===== src/rtl/moving_average_ctrl_pkg.sv =====
// ============================================================================
// Module  : moving_average_ctrl_pkg
// Brief   : Shared widths, width helpers and sequencer state encoding.
// Revision: 1.0 - initial release
// ============================================================================
`default_nettype none

package moving_average_ctrl_pkg;

    localparam int SIZE_MAX_WINDOW_DEF = 64;

    function automatic int f_w_win(input int max_win);
        return $clog2(max_win) + 1;
    endfunction

    function automatic int f_w_sh(input int max_win);
        return $clog2($clog2(max_win) + 1);
    endfunction

    localparam int W_WIN = f_w_win(SIZE_MAX_WINDOW_DEF);
    localparam int W_SH  = f_w_sh(SIZE_MAX_WINDOW_DEF);

    typedef enum logic [1:0] {
        MA_CLEAR = 2'd0,
        MA_FILL  = 2'd1,
        MA_RUN   = 2'd2
    } ma_state_t;

endpackage

`default_nettype wire


===== src/rtl/moving_average_ctrl_window_check.sv =====
// ============================================================================
// Module  : ma_window_check
// Brief   : Combinational legality check and log2 of a requested window.
// Revision: 1.0 - initial release
// ============================================================================
`default_nettype none

module ma_window_check
    import moving_average_ctrl_pkg::*;
#(
    parameter int SIZE_MAX_WINDOW = 64
) (
    input  logic [f_w_win(SIZE_MAX_WINDOW)-1:0] i_cfg_window,
    output logic                                o_legal,
    output logic [f_w_sh(SIZE_MAX_WINDOW)-1:0]  o_shift
);

    localparam int C_W_WIN = f_w_win(SIZE_MAX_WINDOW);
    localparam int C_W_SH  = f_w_sh(SIZE_MAX_WINDOW);
    localparam logic [C_W_WIN-1:0] C_MAX = C_W_WIN'(SIZE_MAX_WINDOW);

    logic [C_W_WIN-1:0] w_minus_one;
    logic               w_one_hot;

    always_comb begin
        w_minus_one = i_cfg_window - C_W_WIN'(1);
        w_one_hot   = (i_cfg_window != '0) && ((i_cfg_window & w_minus_one) == '0);
        o_legal     = w_one_hot && (i_cfg_window <= C_MAX);
        o_shift     = '0;
        for (int i = 0; i < C_W_WIN; i++) begin
            if (i_cfg_window[i]) begin
                o_shift = C_W_SH'(i);
            end
        end
    end

endmodule

`default_nettype wire


===== src/rtl/moving_average_ctrl.sv =====
// ============================================================================
// Module  : moving_average_ctrl
// Brief   : Run-time sequencer (CLEAR/FILL/RUN) for the moving-average datapath.
//           Optional drop counter enabled by defining MA_CTRL_DROP_COUNT_EN.
// Revision: 1.0 - initial release
// ============================================================================
`default_nettype none

module moving_average_ctrl
    import moving_average_ctrl_pkg::*;
#(
    parameter int SIZE_MAX_WINDOW = 64,
    parameter int SIZE_WINDOW     = 8,
    parameter int CLEAR_CYCLES    = SIZE_MAX_WINDOW
) (
    input  logic                                clk,
    input  logic                                reset_n,
    input  logic                                cfg_valid,
    input  logic [f_w_win(SIZE_MAX_WINDOW)-1:0] cfg_window,
    output logic                                cfg_ready,
    output logic                                cfg_err,
    input  logic                                flush,
    input  logic                                in_valid,
    output logic                                ma_enable,
    output logic                                ma_clear,
    output logic [f_w_win(SIZE_MAX_WINDOW)-1:0] ma_window,
    output logic [f_w_sh(SIZE_MAX_WINDOW)-1:0]  ma_shift,
    output logic                                ma_avg_gate
`ifdef MA_CTRL_DROP_COUNT_EN
    ,
    output logic [15:0]                         drop_count
`endif
);

    localparam int C_W_WIN = f_w_win(SIZE_MAX_WINDOW);
    localparam int C_W_SH  = f_w_sh(SIZE_MAX_WINDOW);
    localparam int C_CLR_W = $clog2(CLEAR_CYCLES + 1);
    localparam logic [C_CLR_W-1:0] C_CLR_LAST = C_CLR_W'(CLEAR_CYCLES - 1);

    ma_state_t          r_state;
    logic [C_CLR_W-1:0] r_clear_cnt;
    logic [C_W_WIN-1:0] r_fill_cnt;
    logic [C_W_WIN-1:0] r_window;
    logic [C_W_SH-1:0]  r_shift;
    logic               r_ma_clear;
    logic               r_cfg_ready;
    logic               r_cfg_err;
    logic               r_avg_gate;

    logic               w_legal;
    logic [C_W_SH-1:0]  w_shift;
    logic               w_accept;
    logic               w_restart;
    logic [C_W_WIN-1:0] w_fill_next;

    ma_window_check #(
        .SIZE_MAX_WINDOW (SIZE_MAX_WINDOW)
    ) u_window_check (
        .i_cfg_window (cfg_window),
        .o_legal      (w_legal),
        .o_shift      (w_shift)
    );

    // An illegal request alone changes nothing; a coincident flush still restarts.
    assign w_accept    = cfg_valid & r_cfg_ready;
    assign w_restart   = (w_accept & w_legal) | (flush & (r_state != MA_CLEAR));
    assign w_fill_next = r_fill_cnt + C_W_WIN'(1);

    always_ff @(posedge clk or negedge reset_n) begin
        if (!reset_n) begin
            r_state     <= MA_CLEAR;
            r_clear_cnt <= '0;
            r_fill_cnt  <= '0;
            r_window    <= C_W_WIN'(SIZE_WINDOW);
            r_shift     <= C_W_SH'($clog2(SIZE_WINDOW));
            r_ma_clear  <= 1'b1;
            r_cfg_ready <= 1'b0;
            r_cfg_err   <= 1'b0;
            r_avg_gate  <= 1'b0;
        end else begin
            r_cfg_err <= w_accept & ~w_legal;
            if (w_accept && w_legal) begin
                r_window <= cfg_window;
                r_shift  <= w_shift;
            end
            if (w_restart) begin
                r_state     <= MA_CLEAR;
                r_clear_cnt <= '0;
                r_fill_cnt  <= '0;
                r_ma_clear  <= 1'b1;
                r_cfg_ready <= 1'b0;
                r_avg_gate  <= 1'b0;
            end else begin
                case (r_state)
                    MA_CLEAR: begin
                        if (r_clear_cnt == C_CLR_LAST) begin
                            r_state     <= MA_FILL;
                            r_fill_cnt  <= '0;
                            r_ma_clear  <= 1'b0;
                            r_cfg_ready <= 1'b1;
                        end else begin
                            r_clear_cnt <= r_clear_cnt + C_CLR_W'(1);
                        end
                    end
                    MA_FILL: begin
                        if (in_valid) begin
                            if (w_fill_next == r_window) begin
                                r_state    <= MA_RUN;
                                r_avg_gate <= 1'b1;
                            end else begin
                                r_fill_cnt <= w_fill_next;
                            end
                        end
                    end
                    MA_RUN: begin
                    end
                    default: begin
                        r_state     <= MA_CLEAR;
                        r_clear_cnt <= '0;
                        r_ma_clear  <= 1'b1;
                        r_cfg_ready <= 1'b0;
                        r_avg_gate  <= 1'b0;
                    end
                endcase
            end
        end
    end

`ifdef MA_CTRL_DROP_COUNT_EN
    logic [15:0] r_drop_count;

    always_ff @(posedge clk or negedge reset_n) begin
        if (!reset_n) begin
            r_drop_count <= '0;
        end else if (w_accept && w_legal) begin
            r_drop_count <= '0;
        end else if (in_valid && (r_state == MA_CLEAR) && (r_drop_count != 16'hFFFF)) begin
            r_drop_count <= r_drop_count + 16'd1;
        end
    end

    assign drop_count = r_drop_count;
`endif

    assign ma_enable   = in_valid & (r_state != MA_CLEAR);
    assign ma_clear    = r_ma_clear;
    assign cfg_ready   = r_cfg_ready;
    assign cfg_err     = r_cfg_err;
    assign ma_window   = r_window;
    assign ma_shift    = r_shift;
    assign ma_avg_gate = r_avg_gate;

endmodule

`default_nettype wire

===== config.mk =====
export PLATFORM = ihp-sg13g2
export DESIGN_NAME = moving_average_ctrl
export DESIGN_NICKNAME = d
export VERILOG_FILES = /design/src/rtl/moving_average_ctrl_pkg.sv /design/src/rtl/moving_average_ctrl_window_check.sv /design/src/rtl/moving_average_ctrl.sv
export SDC_FILE = /design/constraint.sdc
export NUM_CORES = 1
export LEC_CHECK = 0
export ABC_AREA = 1
export BUFFER_PORTS_ARGS = -buffer_cell sg13g2_buf_2
export CAP_MARGIN = 10
export CORE_ASPECT_RATIO = 1.75
export CORE_MARGIN = 25
export CORE_UTILIZATION = 45
export DETAILED_ROUTE_END_ITERATION = 6
export PLACE_DENSITY_LB_ADDON = 0.05
export REMOVE_ABC_BUFFERS = 1
export SETUP_SLACK_MARGIN = 0.3
export SLEW_MARGIN = 5
export SYNTH_ARGS = -nofsm -noshare
export SYNTH_HDL_FRONTEND = slang
export SYNTH_SLANG_ARGS = --single-unit

===== constraint.sdc =====
create_clock -name clk -period 1.69 [get_ports clk]
set_input_delay 0.0845 -clock clk [delete_from_list [all_inputs] [get_ports clk]]
set_output_delay 0.0845 -clock clk [all_outputs]
set_load 0.05 [all_outputs]

==> implementation parameters <==
Parameter                              Value

Detailed routing
  Via count ... 1,619
  Post-detailed-route via-to-cell ratio ... between 5 and 6
  Number of DRC markers in iteration 0 ... 110
  Count of nets left with antenna violations after detail routing ... 0
  Count of unresolved DRC violations after routing ... 0
  Detailed Routing Iterations Pass 1 ... 4
  Wire length per cell ... roughly 20 µm
  Total length of routed wires ... around 6400 µm

STA
  Post-layout minimum cycle time ... 1.42 ns
  Final worst slack ... 0.266 ns
  Maximum clock frequency ... roughly 700 MHz
  Fin crit share ... between 80% and 90%
  Worst hold slack ... roughly 0.033 ns
  Setup repair after global routing missed its margin ... true
  Number of failing hold endpoints at the final stage ... 0
  Max-slew headroom ... between 90% and 100%
  Count of pins over their slew limit ... 0
  Sum of negative setup slack ... 0 ns
  Number of setup violations in the final report ... 0
  Largest clock skew in the final design ... roughly 0.003 ns
  Max-fanout violation count ... 0
  Transition at the pin with the smallest max-transition slack ... roughly 0.22 ns

Logic synthesis
  Sequential cell area fraction in the yosys report ... a little under half
  Yosys reg bits ... 30
  Top post-synthesis cells by count ... 54 x nand2_1, 31 x inv_1, 30 x dfrbpq_1, 30 x nor2_1, 20 x nand3_1
  Multiplexer share of the synthesized area ... 1.11%
  Synthesis Warnings ... 1
  Simple-Gate Fraction of Synth Area ... a little over a third
  Top cells by area, synth ... dfrbpq_1 45%, nand2_1 12%, nor2_1 6.7%
  Mapped Avg Cell Area ... around 14 µm²
  Share of the synthesized area in compound gates (AO/OA/AOI/OAI) ... under 10%
  Area of the mapped netlist ... about 0.0033 mm²
  Area leader, netlist ... dfrbpq_1
  Cell variety after synth ... 25
  Share of Yosys cell area claimed by the top area cell type ... between 40% and 50%
  Most instantiated library cell after synthesis ... nand2_1
  Largest family of logic cells by synthesized area ... simple AND/OR/NAND/NOR gates
  Main flop type after synthesis ... dfrbpq_1
  Number of standard cells after synthesis ... between 200 and 250
  Xor-xnor portion of the synthesized cell area ... around 4.9%

Setup path
  WS Path Type ... flop to flop
  Kind of end point of the critical path ... flop
  Reg2reg start ... r_fill_cnt[1]
  Family with the most delay on the worst path ... buffers and inverters
  Bufs and invs on worst path ... 16
  Sequence of cells on the critical path ... buf_1, buf_1, buf_1, buf_1, buf_1, buf_1, buf_1, buf_1, buf_1, buf_1, buf_1, buf_1, buf_1, buf_1, buf_1, buf_1, nand2_2, nand2_1
  Top cell by count, worst path ... buf_1
  Required time at the worst-slack endpoint ... 1.79 ns
  Standard cell with the maximum stage delay on the critical path ... dfrbpq_2
  Worst-path fanout max ... 4
  Worst Setup Start Kind ... flop
  Launch point of the critical path ... r_fill_cnt[1]
  Data arrival time of the critical path ... around 1.5 ns
  Slowest stage delay, CP ... around 0.21 ns

GRT
  Number of global-route vias before repair ... approximately 1,600
  Pin count of the biggest net entering global routing ... 9
  Global-route wire length before repair ... just under 10,000 µm
  Overall routing resource usage ... 4.96%
  Grt total ovfl ... 0
  Antenna violations before repair ... 0

Cells and area
  Final Core Density ... a little under three fifths
  Fraction of layout cells with a size suffix above 1 ... 27.9%
  Synth-to-Final Area Change ... 22.3%
  Antenna diode count ... 0
  Number of nets in the finished design ... approximately 320
  Cell Count, Final, Fillers Out ... around 310

Place
  Weighted congestion reported at the end of routability-driven placement ... 0.453
  HPWL Detailed ... 4960 µm
  Count of placed standard cells including taps ... approximately 270
  Number of I/O port buffers ... 26
  Placement Setup Slack ... ~0.075 ns

Clocking
  Clock tree from TritonCTS ... done
  Number of buffers between clock root and the deepest sink ... 2
  Clock buffer count from CTS ... 9
  Buffer cell driving the clock tree root ... buf_4
  Worst skew pair latency ... 0.22 ns
  Clk slew on worst S/H paths ... approximately 0.040 ns
  Number of H-tree levels ... 3
  Total clock sinks ... 30

Power
  Leakage dissipation ... 202 nW
  Maximum vdd drop ... 2460 µV
  Power density relative to cell area ... ~330 mW/mm²

Floorplan
  Overall die area ... 0.0186 mm²
  Effective utilization at floorplan ... ~47%
  Total number of tap cells ... 0
  Area of the core region ... about 0.0070 mm²
  Placement row count ... 29
  Floorplan die height ... 163 µm
  Die width ... around 110 µm
  Top Ports ... 27

Outcome
  Run status ... finished, final reports clean

Run
  # Max-Cap Violations ... 0

Hold path
  Class of the worst hold path ... input port to flop
  Hold wc startpoint ... cfg_window[3]
worst register-to-register path, stage by stage (launching register included):
cell	delay, ns
dfrbpq_2	0.21
buf_1	0.07
buf_1	0.07
buf_1	0.06
buf_1	0.07
buf_1	0.06
buf_1	0.06
buf_1	0.06
buf_1	0.06
buf_1	0.06
buf_1	0.06
buf_1	0.06
buf_1	0.06
buf_1	0.07
buf_1	0.06
buf_1	0.06
buf_1	0.07
nand2_2	0.04
nand2_1	0.04
sequential cells by signal (all words and copies together) (netlist names):
name	count
cfg_err	1
cfg_ready	1
ma_avg_gate	1
ma_clear	1
ma_shift	3
ma_window	7
r_clear_cnt	7
r_fill_cnt	7
r_state	2
placed cells by master (no fill, tap or decap), types with 2 or more instances in the layout:
cell      count
o21ai_1       9
buf_4        10
dfrbpq_1     27
buf_2        27
nand3_1      20
xor2_1        2
inv_2         2
nand2_2      28
nor2b_1       6
nand2b_1      6
nor2_2       13
mux2_1        2
a21o_1        2
buf_1        34
inv_1        33
nand2_1      34
a21oi_1      13
nor2_1       24
dfrbpq_2      3
xnor2_1       9
nor3_1        2
final cells by class:
class,count,area (µm²)
Clock buffer,9,131
Clock inverter,2,10.9
Fill cell,426,3010
Inverter,34,194
Multi-Input combinational cell,174,1650
Sequential cell,30,1480
Timing Repair Buffer,63,530
cells by family (layout without fill, tap and decap cells):
family,count (synthesis),after routing
and+or+nand+nor,137,137
buffers and inverters,37,108
DFF,30,30
AOI/OAI and AO/OA,24,24
xor gates and xnor gates,11,11
muxes,2,2
through the flow:
step           instance area, µm²  power (mW)
2_1_floorplan                3220       0.952
3_3_place_gp                 3510       0.976
3_5_place_dp                 3510       0.977
4_1_cts                      3710        1.34
5_1_grt                      3990        1.38
6_report                     3990        1.33
per-layer routing:
| metal | track usage (%) | up-vias | routed length (µm) |
|---|---|---|---|
| Metal1 | - | 919 | - |
| Metal5 | 0 | - | 0 |
| Metal3 | 5.77 | 23 | 2000 |
| Metal4 | 0 | 0 | 124 |
| Metal2 | 15.1 | 677 | 4240 |
power by group:
| part | internal (mW) | total, mW | switching (mW) |
|---|---|---|---|
| clock network | 0.198 | 0.365 | 0.167 |
| logic | 0.0135 | 0.0378 | 0.0243 |
| registers | 0.930 | 0.930 | 0 |
worst paths after layout:
kind	endpoint	slack (ns)	cells after the start
min in group asynchronous	r_clear_cnt[4]	0.09	1
max	r_fill_cnt[1]	0.27	18
max in group asynchronous	r_fill_cnt[0]	1.31	2
max reg2reg	r_fill_cnt[1]	0.27	18
min	ma_window[3]	0.03	2
min reg2reg	r_clear_cnt[3]	0.28	2
timing repair:
| item | 4_1_cts | 5_1_grt |
|---|---|---|
| setup endpoints to repair | 15 | 14 |
| pin swaps | 1 | 7 |
| resized for setup | 9 | 22 |
| cloned | 0 | 0 |
| setup buffers | 4 | 25 |
| hold buffers | 0 | 0 |
Power figures use the tool's default switching activity.
